### src/rtl/decode_pkg.sv
// Shared opcode constants and skid-buffer state type for the decode stage.
package decode_pkg;

    localparam logic [6:0] OP_LUI         = 7'b0110111;
    localparam logic [6:0] OP_AUIPC       = 7'b0010111;
    localparam logic [6:0] OP_JAL         = 7'b1101111;
    localparam logic [6:0] OP_JALR        = 7'b1100111;
    localparam logic [6:0] OP_LOAD        = 7'b0000011;
    localparam logic [6:0] OP_STORE       = 7'b0100011;
    localparam logic [6:0] OP_BRANCH      = 7'b1100011;
    localparam logic [6:0] OP_INTEGER_IMM = 7'b0010011;
    localparam logic [6:0] OP_INTEGER     = 7'b0110011;

    typedef enum logic [1:0] {
        ST_EMPTY,
        ST_ONE,
        ST_FULL
    } state_t;

    function automatic logic op_supported(input logic [6:0] op);
        return op inside {OP_LUI, OP_AUIPC, OP_JAL, OP_JALR, OP_LOAD,
                          OP_STORE, OP_BRANCH, OP_INTEGER_IMM, OP_INTEGER};
    endfunction

endpackage

### src/rtl/decode_imm_gen.sv
// Combinational immediate generator: picks the encoding format from the opcode
// and sign-extends from inst[31] to XLEN.
module decode_imm_gen
    import decode_pkg::*;
#(
    parameter int XLEN = 32
) (
    input  logic [31:0]     inst,
    output logic [XLEN-1:0] imm
);

    logic signed [31:0] imm32;

    always_comb begin
        imm32 = '0;
        case (inst[6:0])
            OP_LUI, OP_AUIPC:
                imm32 = {inst[31:12], 12'b0};
            OP_JAL:
                imm32 = {{12{inst[31]}}, inst[19:12], inst[20], inst[30:21], 1'b0};
            OP_JALR, OP_LOAD, OP_INTEGER_IMM:
                imm32 = {{20{inst[31]}}, inst[31:20]};
            OP_BRANCH:
                imm32 = {{20{inst[31]}}, inst[7], inst[30:25], inst[11:8], 1'b0};
            // Everything else is treated as a store-format immediate.
            default:
                imm32 = {{20{inst[31]}}, inst[31:25], inst[11:7]};
        endcase
    end

    assign imm = XLEN'(imm32);

endmodule

### src/rtl/decode_stage.sv
// Registered RISC-V decode stage with a two-entry (main + skid) buffer.
// Optional: define DECODE_ILLEGAL_CHECK_EN to flag unsupported encodings.
module decode_stage
    import decode_pkg::*;
#(
    parameter int XLEN           = 32,
    parameter int INST_WIDTH     = 32,
    parameter int REG_ADDR_WIDTH = 5
) (
    input  logic                      clk,
    input  logic                      rst,
    input  logic                      in_valid,
    output logic                      in_ready,
    input  logic [INST_WIDTH-1:0]     inst,
    input  logic [XLEN-1:0]           in_pc,
    input  logic                      flush,
    output logic                      out_valid,
    input  logic                      out_ready,
    output logic [6:0]                op,
    output logic [REG_ADDR_WIDTH-1:0] rd,
    output logic [REG_ADDR_WIDTH-1:0] rs1,
    output logic [REG_ADDR_WIDTH-1:0] rs2,
    output logic [2:0]                funct3,
    output logic [6:0]                funct7,
    output logic [XLEN-1:0]           imm,
    output logic [XLEN-1:0]           out_pc,
    output logic                      illegal
);

    generate
        if (INST_WIDTH < 32) begin : g_bad_inst_width
            $error("decode_stage: INST_WIDTH must be at least 32");
        end
    endgenerate

    typedef struct packed {
        logic [6:0]                op;
        logic [REG_ADDR_WIDTH-1:0] rd;
        logic [REG_ADDR_WIDTH-1:0] rs1;
        logic [REG_ADDR_WIDTH-1:0] rs2;
        logic [2:0]                funct3;
        logic [6:0]                funct7;
        logic [XLEN-1:0]           imm;
        logic [XLEN-1:0]           pc;
`ifdef DECODE_ILLEGAL_CHECK_EN
        logic                      illegal;
`endif
    } entry_t;

    state_t          state, state_nxt;
    entry_t          main_q, skid_q, dec;
    logic            ready_q;
    logic            acc, deq;
    logic [31:0]     inst32;
    logic [4:0]      rd5, rs15, rs25;
    logic [XLEN-1:0] dec_imm;

    assign inst32 = inst[31:0];
    assign rd5    = inst32[11:7];
    assign rs15   = inst32[19:15];
    assign rs25   = inst32[24:20];

    decode_imm_gen #(.XLEN(XLEN)) u_imm_gen (
        .inst (inst32),
        .imm  (dec_imm)
    );

    always_comb begin
        dec        = '0;
        dec.op     = inst32[6:0];
        dec.rd     = rd5[REG_ADDR_WIDTH-1:0];
        dec.rs1    = rs15[REG_ADDR_WIDTH-1:0];
        dec.rs2    = rs25[REG_ADDR_WIDTH-1:0];
        dec.funct3 = inst32[14:12];
        dec.funct7 = inst32[31:25];
        dec.imm    = dec_imm;
        dec.pc     = in_pc;
`ifdef DECODE_ILLEGAL_CHECK_EN
        dec.illegal = !op_supported(inst32[6:0]) || (inst32[1:0] != 2'b11);
`endif
    end

    assign acc = in_valid && ready_q;
    assign deq = (state != ST_EMPTY) && out_ready;

    always_comb begin
        state_nxt = state;
        if (flush) begin
            state_nxt = ST_EMPTY;
        end else begin
            case (state)
                ST_EMPTY: if (acc) state_nxt = ST_ONE;
                ST_ONE: begin
                    if (acc && !deq)      state_nxt = ST_FULL;
                    else if (deq && !acc) state_nxt = ST_EMPTY;
                end
                ST_FULL:  if (deq) state_nxt = ST_ONE;
                default:  state_nxt = ST_EMPTY;
            endcase
        end
    end

    // in_ready comes from the next state, so out_ready never reaches it combinationally.
    always_ff @(posedge clk) begin
        if (rst) begin
            state   <= ST_EMPTY;
            ready_q <= 1'b0;
            main_q  <= '0;
            skid_q  <= '0;
        end else begin
            state   <= state_nxt;
            ready_q <= (state_nxt != ST_FULL);
            if (!flush) begin
                case (state)
                    ST_EMPTY: if (acc) main_q <= dec;
                    ST_ONE: begin
                        if (acc && deq) main_q <= dec;
                        else if (acc)   skid_q <= dec;
                    end
                    ST_FULL:  if (deq) main_q <= skid_q;
                    default: ;
                endcase
            end
        end
    end

    assign in_ready  = ready_q;
    assign out_valid = (state != ST_EMPTY);
    assign op        = main_q.op;
    assign rd        = main_q.rd;
    assign rs1       = main_q.rs1;
    assign rs2       = main_q.rs2;
    assign funct3    = main_q.funct3;
    assign funct7    = main_q.funct7;
    assign imm       = main_q.imm;
    assign out_pc    = main_q.pc;
`ifdef DECODE_ILLEGAL_CHECK_EN
    assign illegal   = main_q.illegal;
`else
    assign illegal   = 1'b0;
`endif

endmodule

### config.mk
export PLATFORM = ihp-sg13g2
export DESIGN_NAME = decode_stage
export DESIGN_NICKNAME = d
export VERILOG_FILES = /design/src/rtl/decode_pkg.sv /design/src/rtl/decode_imm_gen.sv /design/src/rtl/decode_stage.sv
export SDC_FILE = /design/constraint.sdc
export NUM_CORES = 1
export LEC_CHECK = 0
export BUFFER_PORTS_ARGS = -buffer_cell sg13g2_buf_1
export CAP_MARGIN = 10
export CORE_UTILIZATION = 45
export CTS_CLUSTER_DIAMETER = 60
export CTS_CLUSTER_SIZE = 5
export DETAILED_ROUTE_END_ITERATION = 8
export GPL_TIMING_DRIVEN = 0
export PLACE_DENSITY = 0.73
export SLEW_MARGIN = 10
export SYNTH_ARGS = -nofsm -noshare
export SYNTH_HDL_FRONTEND = slang
export SYNTH_SLANG_ARGS = --single-unit
### constraint.sdc
create_clock -name clk -period 1.2 [get_ports clk]
set_input_delay 0 -clock clk [delete_from_list [all_inputs] [get_ports clk]]
set_output_delay 0 -clock clk [all_outputs]
set_load 0.02 [all_outputs]
### Word level (Yosys, flattened, before mapping)

Index checks and enable logic that the tools add are counted.

| operators by class | value |
|---|---|
| multiplexer cells | 11 |
| bitwise logic cells | 2 |
| reduce and logical (&&, ||, !) cells | 14 |
| eq/ne operators | 13 |

Operators by type and width:

| cell | number |
|---|---|
| 2-to-1 mux 96 bit | 3 |
| one-hot mux 96 bit (3 select lines) | 1 |
| one-hot mux 31 bit (4 select lines) | 1 |
| == test 7 bit (second input constant) | 3 |
| == test 7 x 5 -> 1 bit (second input constant) | 2 |
| 2-to-1 mux 2 bit | 5 |
| != test 2 bit (second input constant) | 4 |
| == test 7 x 2 -> 1 bit (second input constant) | 1 |
| == test 7 x 6 -> 1 bit (second input constant) | 1 |
| one-hot mux 2 bit (3 select lines) | 1 |
| logical AND 1 bit | 5 |
| AND reduction 5 bit | 1 |
| AND reduction 4 bit | 1 |
| nonzero test 3 bit | 1 |
| OR reduction 3 bit | 1 |
| == test 2 x 1 -> 1 bit (second input constant) | 1 |
| == test 2 bit (second input constant) | 1 |
| logical NOT 1 bit | 2 |
| logical NOT 2 bit | 1 |
| inverter 1 bit | 2 |
| nonzero test 2 bit | 1 |
| OR reduction 2 bit | 1 |

| storage, ports and cells | value |
|---|---|
| word-level logic and storage cells | 58 |
| output and inout port bits | 99 |
| register bits after elaboration | 195 |
| input bits | 69 |

### Logic depth before layout (Yosys ltp)

Gate-level depths: netlist of the first run.

| logic depth | value |
|---|---|
| word-level depth | 8 |
| mapped depth | 9 |
| mapped depth without buffers | 5 |

### By module

From an unflattened synthesis of the first run, not the netlist that was laid out.

| unflattened totals | value |
|---|---|
| cells, all modules | 1052 |
| area total of the unflattened synthesis | 18178.5 um^2 |

Modules (own cells, without submodules):

| module | times used | sequential area each (um^2) | area an instance (um^2) | cells each |
|---|---|---|---|---|
| decode_stage | 1 | 9552.8 | 17354.7 | 982 |
| decode_imm_gen | 1 | 0.0 | 823.7 | 70 |

### Worst setup path after synthesis of the first run

OpenSTA, ideal clock, no wires.

| timing path | value |
|---|---|
| path kind | register to register |
| start | register ready_q, in the netlist in_ready |
| end | register main_q, in the netlist out_pc[23] |
| buffers on the path | 3 |
| data required time | 1.074 ns |
| setup time | 0.126 ns |
| stages on the path, launching flop included | 9 |
| arrival time | 0.986 ns |
| clock period less this slack | 1.112 ns |
| setup slack | 0.088 ns |
| cell sequence | dfrbpq_1 > nand3b_1 > a21o_1 > a21o_1 > buf_4 > buf_16 > buf_2 > nor2_1 > nor3_1 |

| on the way | value |
|---|---|
| longest elaborated chain between the ends | 4 |
| elaborated cells between the ends (all ways) | 5 |
| those cells by class | eq/ne: 2; reduce/logical: 3 |

Ends and longest elaborated chain:

| element | RTL line | RTL |
|---|---|---|
| start: declaration | decode_stage.sv:52 | `logic ready_q;` |
| start signal: assignment | decode_stage.sv:112 | `ready_q <= (state_nxt != ST_FULL);` |
| logical AND 1 bit (*) | decode_stage.sv:83 | `assign acc = in_valid && ready_q;` |
| logical AND 1 bit | decode_stage.sv:117 | `if (acc && deq) main_q <= dec;` |
| != test 2 bit (no line) | - |  |
| AND reduction 5 bit (no line) (*) | - |  |
| end signal: assignment | decode_stage.sv:120 | `ST_FULL: if (deq) main_q <= skid_q;` |
| end: declaration | decode_stage.sv:51 | `entry_t main_q, skid_q, dec;` |

Mark *: on every way between the ends. The rest lies on a longest branch, timed or not.
A chain may end at the register's enable or synchronous reset.

### Worst setup path after layout of the first run

| timing path | value |
|---|---|
| start | register state[1] |
| end | register main_q, in the netlist op[6] |

| on the way | value |
|---|---|
| longest elaborated chain between the ends | 5 |
| elaborated cells between the ends (all ways) | 12 |
| those cells by class | eq/ne: 5; mux: 1; reduce/logical: 6 |

Ends and longest elaborated chain:

| element | RTL line | RTL |
|---|---|---|
| start: declaration | decode_stage.sv:50 | `state_t state, state_nxt;` |
| start signal: assignment | decode_stage.sv:111 | `state <= state_nxt;` |
| nonzero test 2 bit | decode_stage.sv:84 | `assign deq = (state != ST_EMPTY) && out_ready;` |
| logical AND 1 bit | decode_stage.sv:84 |  |
| logical AND 1 bit | decode_stage.sv:117 |  |
| != test 2 bit (no line) | - |  |
| AND reduction 5 bit (no line) | - |  |

Several ways; a longest one is shown, not always the timed one.

==> results of run 1 <==
-- through the flow --
| step | TNS, ns | utilization (%) |
|---|---|---|
| detailed placement | -74.57 | 53.8 |
| finish | -9.83 | 71.9 |
| global route | -22.76 | 71.9 |
| global placement | -9.20 | 52.2 |
| floorplan | 0 | - |
| CTS | -2.50 | 66.0 |
-- power groups by stage --
stage               clock, mW  combinational (mW)  sequential (mW)
floorplan                   0               0.530             9.22
global placement            0               0.989             9.11
detailed placement          0                1.05             9.12
CTS                      6.01                1.43             9.05
global route             6.29                1.75             9.06
finish                   6.01                1.63             9.05
-- layer usage --
| metal | global-route usage, % | part of all wire (%) | up-vias |
|---|---|---|---|
| Metal3 | 17.0 | 41 | 451 |
| Metal1 | - | - | 4755 |
| Metal4 | 0.693 | 6.4 | 2 |
| Metal5 | 0 | 0.014 | - |
| Metal2 | 28.3 | 53 | 4589 |
-- synthesized netlist by cell type, types with 17 or more instances --
cell,instances
and2_1,34
nand2_1,150
buf_8,17
buf_1,44
dfrbpq_1,193
buf_2,25
nor2_1,158
nand3_1,24
nor3_1,86
o21ai_1,70
mux2_1,46
a21oi_1,103
-- kinds of logic after synthesis --
logic type,Yosys count
AOI/OAI and AO/OA,197
xor gates and xnor gates,1
buffers and inverters,106
DFF,193
muxes,58
other,2
and+or+nand+nor,506
-- flip-flops by register name, summed over array words and instances (netlist names) --
register / cells
funct7: 7
state: 2
op: 7
funct3: 3
rd: 5
rs1: 5
rs2: 5
skid_q: 95
imm: 31
in_ready: 1
out_pc: 32
-- path summary, 6_finish.rpt --
check | endpoint | slack [ns] | cells past startpoint
setup / recovery | op[6] | -0.14 | 10
hold / removal | op[4] | 0.03 | 5
setup reg to reg | op[6] | -0.14 | 10
hold reg to reg | skid_q[42] | 0.30 | 2
-- timing repair --
action	CTS	global route
endpoints found under the setup margin	185	184
hold buffers	71	0
setup buffers	19	26
gates resized for setup	278	292
pin swaps	71	98
hold endpoints to repair	158	0
-- final cells by class --
type	count	share of cell area [%]
Buffer	97	7.40
Sequential cell	193	33.8
Timing Repair Buffer	357	18.0
Clock inverter	1	0.0194
Multi-Input combinational cell	762	30.3
Inverter	7	0.143
Clock buffer	49	5.37
Tie cell	194	5.03
-- worst min-delay path, cell delays in order --
cell and delay [ns]:
buf_1 0.09, inv_1 0.08, o21ai_1 0.10, nor2_2 0.07
nor3_2 0.04
==> flow_summary.yaml, run 1 <==
routing:
  viasPerCell: 5.90
  first_iter_violations: 703
  wl_metal3_um: 20800
  wl_metal2_um: 27200
  drc: 0
  wirelength_um: 51300
  dr.pass1.iters: 4
  ant_nets: 0
  wl_per_cell_um: 30.9
  dr_wl_metal4_um: 3270
  num_vias: 9797
sta:
  final.min_clock_period_ns: 1.34
  finalCritPeriodShare_pct: 112
  drv_fanout: 1
  final_hold_viol_count: 0
  grt_setup_unrepaired: "yes"
  setup_viol_count_final: 175
  layout_setup_ws_ns: -0.139
  worstMarginPinSlew_ns: 0.360
  fin_skew_ns: 0.00540
  fmaxAchievable_mhz: 747
  timing.hold.ws_ns: 0.0347
  slew_violations: 0
  slew_headroom_pct: 85.6
worst_setup_path:
  worstSetupEndpointType: "register"
  r2r-start: "state[1]"
  crit_start: "state[1]"
  worstPathRequired_ns: 1.45
  crit_buf_inv: 5
  cp_slowest_cell: "dfrbpq_2"
  crit_chain: "nand3b_1 -> a21o_1 -> a21o_1 -> buf_8 -> buf_1 -> buf_8 -> buf_16 -> buf_16 -> nor2_2 -> nor3_2"
  startpoint_type: "register"
  path_max_fanout: 8
  critical_path_arrival_ns: 1.59
  crit_type: "register to register"
  path_delay_family: "buffers and inverters"
  slowest_delay_ns: 0.19
logic_synthesis:
  ys_types: 35
  synth_area_leaders: "dfrbpq_1, nor2_1, nand2_1"
  synth_xor_area_share_pct: 0.0816
  synth_comb_area_leader: "simple AND/OR/NAND/NOR gates"
  avgSynthCellArea_um2: 16.7
  muxShareOfSynthArea_pct: 6.04
  synth_compound_area_share_pct: 10.5
  synth-seq-cells: 193
  synth_top_area_share_pct: 53.1
  synth_cells: 1063
  ys_warn_count: 1
  ys_seq_area_share_pct: 53.1
  syn-cell-area_um2: 17800
  yosysTopAreaCell: "dfrbpq_1"
  synth_simple_gate_area_share_pct: 23.4
  synthFlopType: "dfrbpq_1"
clock_tree:
  numCtsBuffers: 49
  numClockSinks: 193
  clkLatencyLatePin_ns: 0.38
  ctsRootBufferMaster: "buf_8"
  cts_buffer_depth: 3
  cts_tree: "built"
  clk_pin_slew_ns: 0.03
  ctsHtreeMaxLevel: 5
worst_hold_path:
  hold_class: "primary input to register"
  min-delay-start: "inst[4]"
layout:
  num-fill-cells: 1590
  fin_nets: 1730
  seq_area_um2: 9460
  syn_to_final_growth_pct: 57.4
  final_area_um2: 28000
  most-common-layout-cells: "buf_1, tiehi, dfrbpq_1, buf_8, nand2_1"
  final_common_cell: "buf_1"
  antenna_cells: 0
  final_cells: 1660
  drive_gt1_share_pct: 30.6
  multi_input_area_um2: 8480
power:
  ir_drop_uv: 12000
  fin_total_pwr_mw: 16.7
  clkPwrFrac_pct: 36.0
  swShare_pct: 18.0
  power.switching_mw: 3.01
  power_leakage_nw: 977
  p_seq_share_pct: 54.2
  comb_power_share_pct: 9.8
  powerDensity_nw_per_um2: 596
  internal-power_mw: 13.7
placed_design:
  placed_area_um2: 20900
  place_hpwl_um: 34700
  port-buffer-count: 161
  post-place-ws_ns: -0.710
  gp_congestion: 0.519
  placedCellCount: 1497
floorplan:
  fp.dieW_um: 234
  core_area_um2: 39000
  design.die.area_um2: 54700
  taps: 0
  initial_core_util_pct: 45.7
  ios: 168
  rows: 52
  die_y_um: 234
grt:
  globalRouteOverflowTotal: 0
  grt_max_degree: 17
  grt_pass1_vias: 9532
  antenna_found_initial: 0
  grt_first_pass_wirelength_um: 69800
  grt_usage_pct: 11.2
status:
  status: "finished with violations"
  violations: "max-fanout violations, negative setup slack"
run:
  maxCapViolCount: 0
Power figures use the tool's default switching activity.
==> run 2: changes to the inputs <==
==> constraint.sdc (replaced) <==
create_clock -name clk -period 1.6 [get_ports clk]
set_input_delay 0 -clock clk [delete_from_list [all_inputs] [get_ports clk]]
set_output_delay 0 -clock clk [all_outputs]
set_load 0.02 [all_outputs]
==> flow_summary.yaml, run 2 (synthesized netlist as in run 1, its figures left out) <==
status:
  status: "finished with violations"
  violations: "max-fanout violations"
layout:
  final_common_cell: "buf_1"
  utilization_pct: 60.8
  drive_gt1_share_pct: 9.72
  top_register: "skid_q"
  final_area_um2: 23700
  multi_input_area_um2: 7130
  syn_to_final_growth_pct: 33.1
  antenna_cells: 0
  num-fill-cells: 2050
  largest_reg_flops: 95
  fin_nets: 1685
  seq_area_um2: 9450
  most-common-layout-cells: "buf_1, dfrbpq_1, tiehi, nor2_1, nand2_1"
grt:
  grt_pass1_vias: 9298
  globalRouteOverflowTotal: 0
  antenna_found_initial: 0
  grt_usage_pct: 10.8
  grt_max_degree: 17
  grt_first_pass_wirelength_um: 67300
floorplan:
  design.die.area_um2: 54700
  ios: 168
  core_area_um2: 39000
  die_y_um: 234
  taps: 0
  fp.dieW_um: 234
  rows: 52
  initial_core_util_pct: 45.7
placed_design:
  place_hpwl_um: 34700
  gp_congestion: 0.519
  post-place-ws_ns: -0.310
  placed_area_um2: 20900
  port-buffer-count: 161
power:
  ir_drop_uv: 17800
  p_seq_share_pct: 55.7
  internal-power_mw: 10.1
  comb_power_share_pct: 7.5
  powerDensity_nw_per_um2: 514
  fin_total_pwr_mw: 12.2
  clkPwrFrac_pct: 36.8
  power.switching_mw: 2.09
  power_leakage_nw: 1100
  swShare_pct: 17.2
clock_tree:
  cts_buffer_depth: 3
  numCtsBuffers: 49
  numClockSinks: 193
  ctsRootBufferMaster: "buf_8"
  clkLatencyLatePin_ns: 0.37
  cts_setup_buffers: 0
  ctsHtreeMaxLevel: 5
  clk_pin_slew_ns: 0.03
  cts_tree: "built"
worst_setup_path:
  startpoint_type: "primary input"
  slowest_delay_ns: 0.36
  worstPathRequired_ns: 1.85
  cp_common_cell: "buf_1"
  r2r_setup_slack_ns: 0.10
  cp_slowest_cell: "dlygate4sd3_1"
  path_max_fanout: 8
  critical_path_arrival_ns: 1.77
  crit_chain: "dlygate4sd3_1 -> buf_1 -> nand2_2 -> nor4_2 -> buf_8 -> buf_1 -> mux2_2 -> nor2_1 -> o21ai_1"
  worstSetupEndpointType: "register"
  crit_type: "primary input to register"
routing:
  wl_metal2_um: 22900
  first_iter_violations: 453
  top_layer: "Metal4"
  wirelength_um: 44700
  drc: 0
  num_vias: 9126
  wl_metal3_um: 19400
  viasPerCell: 5.65
  dr_wl_metal4_um: 2310
  wl_per_cell_um: 27.7
  ant_nets: 0
  dr.pass1.iters: 4
worst_hold_path:
  hold_class: "primary input to register"
sta:
  drv_fanout: 1
  fin_skew_ns: 0.00436
  fmaxAchievable_mhz: 656
  setup_viol_count_final: 0
  grt_setup_unrepaired: "no"
  worstMarginPinSlew_ns: 0.437
  finalCritPeriodShare_pct: 95.3
  layout_setup_ws_ns: 0.0752
  final.min_clock_period_ns: 1.52
  slew_violations: 0
  setup_tns_ns: 0
  slew_headroom_pct: 82.6
  final_hold_viol_count: 0
run:
  maxCapViolCount: 0
==> run 2: changes by cell type in the layout (fill, tap and decap cells not counted), moves of 54 or more <==
cell	change
nor2_1	+83
nor2_2	-83
a21oi_1	+75
a21oi_2	-75
nand2_1	+64
nand2_2	-64
nor3_1	+56
nor3_2	-56
buf_16	-54
==> run 2: routing by layer <==
layer / vias up / track usage (%)
Metal5: - / 0
Metal2: 4204 / 26.9
Metal1: 4654 / -
Metal3: 268 / 16.8
Metal4: 0 / 0.517
==> run 2: final timing paths <==
check           start         end  cells after the start
max           inst[4]     imm[23]                      9
min           inst[2]  skid_q[43]                      6
max reg2reg  state[1]      imm[7]                      9
min reg2reg   imm[26]     imm[26]                      2
==> run 2: repair_timing <==
action,in CTS,in global routing
gates resized for setup,12,24
endpoints found under the hold margin,160,0
hold buffers,67,0
setup endpoints to repair,108,110
pin swaps,0,0
==> run 2: metrics by stage <==
step | std cells | hold WS, ns
2_1_floorplan | 1255 | 0.106
3_3_place_gp | 1416 | 0.180
3_5_place_dp | 1497 | 0.185
4_1_cts | 1614 | 0.00338
5_1_grt | 1615 | 0.0609
6_report | 1615 | 0.0379
==> run 2: area by class of cell <==
cell class / count / share of cell area (%)
tie cells: 194 / 5.94
clock inverters: 1 / 0.0230
repair buffers: 310 / 12.5
clock buffers: 49 / 6.35
inverters: 7 / 0.161
multi-input cells: 762 / 30.1
plain buffers: 99 / 4.97
flip-flops and latches: 193 / 39.9
==> run 2: worst max-delay path, delay by kind of cell <==
kind / cells / cell delay [ns]
buffers and inverters: 4 / 0.92
AO/OA/AOI/OAI: 1 / 0.09
multiplexers: 1 / 0.25
AND/OR/NAND/NOR: 3 / 0.52
==> run 2: power by group through the flow <==
stage	Combinational [mW]	Clock (mW)	Sequential, mW
6_report	0.917	4.47	6.78
5_1_grt	1.01	4.70	6.79
4_1_cts	0.902	4.51	6.78
3_5_place_dp	0.789	0	6.84
3_3_place_gp	0.742	0	6.83
2_1_floorplan	0.397	0	6.92
==> run 3: changes to the inputs <==
--- a/config.mk
+++ b/config.mk
@@ -12,7 +12,7 @@
 export CTS_CLUSTER_SIZE = 5
 export DETAILED_ROUTE_END_ITERATION = 8
 export GPL_TIMING_DRIVEN = 0
-export PLACE_DENSITY = 0.73
+export PLACE_DENSITY = 0.67
 export SLEW_MARGIN = 10
 export SYNTH_ARGS = -nofsm -noshare
 export SYNTH_HDL_FRONTEND = slang
==> flow_summary.yaml, run 3 (synthesized netlist as in run 1, its figures left out) <==
status:
  status: "finished with violations"
  violations: "max-fanout violations"
worst_hold_path:
  hold_class: "primary input to register"
floorplan:
  core_area_um2: 39000
  die_y_um: 234
  fp.dieW_um: 234
  initial_core_util_pct: 45.7
  rows: 52
  ios: 168
  design.die.area_um2: 54700
  taps: 0
routing:
  drc: 0
  wl_per_cell_um: 27.7
  viasPerCell: 5.56
  first_iter_violations: 481
  num_vias: 8979
  dr.pass1.iters: 4
  wirelength_um: 44700
  ant_nets: 0
power:
  power.switching_mw: 2.10
  powerDensity_nw_per_um2: 513
  swShare_pct: 17.2
  power_leakage_nw: 1090
  internal-power_mw: 10.1
  comb_power_share_pct: 7.5
  clkPwrFrac_pct: 36.8
  p_seq_share_pct: 55.7
  fin_total_pwr_mw: 12.2
  ir_drop_uv: 8240
layout:
  largest_reg_flops: 95
  drive_gt1_share_pct: 10.1
  top_register: "skid_q"
  fin_nets: 1686
  antenna_cells: 0
  most-common-layout-cells: "buf_1, tiehi, dfrbpq_1, nor2_1, nand2_1"
  syn_to_final_growth_pct: 33.4
  final_common_cell: "buf_1"
worst_setup_path:
  crit_buf_inv: 4
  cp_slowest_cell: "nor4_2"
  worstSetupEndpointType: "register"
  crit_chain: "dlygate4sd3_1 -> buf_1 -> nand2_2 -> nor4_2 -> buf_8 -> buf_1 -> mux2_2 -> nor2_1 -> o21ai_1"
  critical_path_arrival_ns: 1.76
  cp_common_cell: "buf_1"
  crit_type: "primary input to register"
  worstPathRequired_ns: 1.85
  slowest_delay_ns: 0.36
  startpoint_type: "primary input"
  path_delay_family: "buffers and inverters"
  path_max_fanout: 8
clock_tree:
  clk_pin_slew_ns: 0.03
  ctsHtreeMaxLevel: 5
  cts_buffer_depth: 3
  cts_tree: "built"
  numCtsBuffers: 49
  ctsRootBufferMaster: "buf_8"
  numClockSinks: 193
  clkLatencyLatePin_ns: 0.38
grt:
  grt_max_degree: 17
  grt_pass1_vias: 9310
  globalRouteOverflowTotal: 0
  grt_usage_pct: 10.9
  antenna_found_initial: 0
  grt_first_pass_wirelength_um: 67700
sta:
  setup_viol_count_final: 0
  finalCritPeriodShare_pct: 94.8
  final_hold_viol_count: 0
  grt_setup_unrepaired: "no"
  timing.hold.ws_ns: 0.0657
  slew_violations: 0
  fmaxAchievable_mhz: 659
  final.min_clock_period_ns: 1.52
  fin_skew_ns: 0.0198
  drv_fanout: 1
  slew_headroom_pct: 82.6
  worstMarginPinSlew_ns: 0.436
placed_design:
  place_hpwl_um: 35000
  port-buffer-count: 161
  gp_congestion: 0.508
run:
  maxCapViolCount: 0
[run 3: cell count changes in the layout (fill, tap and decap cells not counted), sizes merged]
| cell | before | now |
|---|---|---|
| buf | 391 | 392 |
[run 3: final timing paths]
kind,start,to,slack [ns],cells after the start
max,inst[4],imm[29],0.08,9
max reg2reg,state[1],imm[30],0.13,8
min reg2reg,imm[24],imm[24],0.29,2
min,inst[2],skid_q[43],0.07,6
[run 3: metrics by stage]
step           cell area [um^2]  TNS, ns  util (%)  instances  worst slack, ns
2_1_floorplan             19200        0         -       1255            0.488
3_3_place_gp              20400        0      52.2       1416            0.264
5_1_grt                   23700        0      60.9       1616          0.00461
3_5_place_dp              20900   -10.07      53.8       1497           -0.214
6_report                  23700        0      60.9       1616           0.0827
4_1_cts                   23600        0      60.5       1614          0.00450
[run 3: worst reg2reg max path, stage by stage, from the launching register on]
cell	delay [ns]
dfrbpq_2	0.20
nand3b_1	0.16
a21o_1	0.16
a21o_1	0.14
buf_8	0.10
buf_4	0.10
buf_1	0.20
or2_1	0.17
o21ai_1	0.10
[run 3: final cells by class]
| class | instances | area [um^2] |
|---|---|---|
| Clock inverter | 1 | 5.44 |
| Buffer | 99 | 1190 |
| Timing Repair Buffer | 311 | 3000 |
| Inverter | 7 | 38.1 |
| Clock buffer | 49 | 1500 |
| Multi-Input combinational cell | 762 | 7140 |
| Sequential cell | 193 | 9460 |
| Tie cell | 194 | 1410 |
| Fill cell | 2087 | 15200 |
[run 3: power groups by stage]
| stage | logic, mW | registers (mW) | clock network, mW |
|---|---|---|---|
| final | 0.918 | 6.78 | 4.48 |
| after global routing | 1.01 | 6.79 | 4.74 |
| after CTS | 0.903 | 6.78 | 4.52 |
| after detailed placement | 0.791 | 6.84 | 0 |
| after global placement | 0.746 | 6.83 | 0 |
| after floorplan | 0.397 | 6.92 | 0 |
[run 3: what timing repair did]
action / CTS / global route
hold endpoints to repair: 164 / 0
hold buffers: 67 / 0
gates resized for setup: 13 / 33
setup buffers: 0 / 1
endpoints found under the setup margin: 90 / 113
[run 3: per-layer routing]
layer	routed length (um)	global-route usage, %	vias up
Metal3	20200	17.5	195
Metal2	22900	26.6	4131
Metal1	-	-	4650
Metal4	1590	0.454	3
Metal5	22	0	-
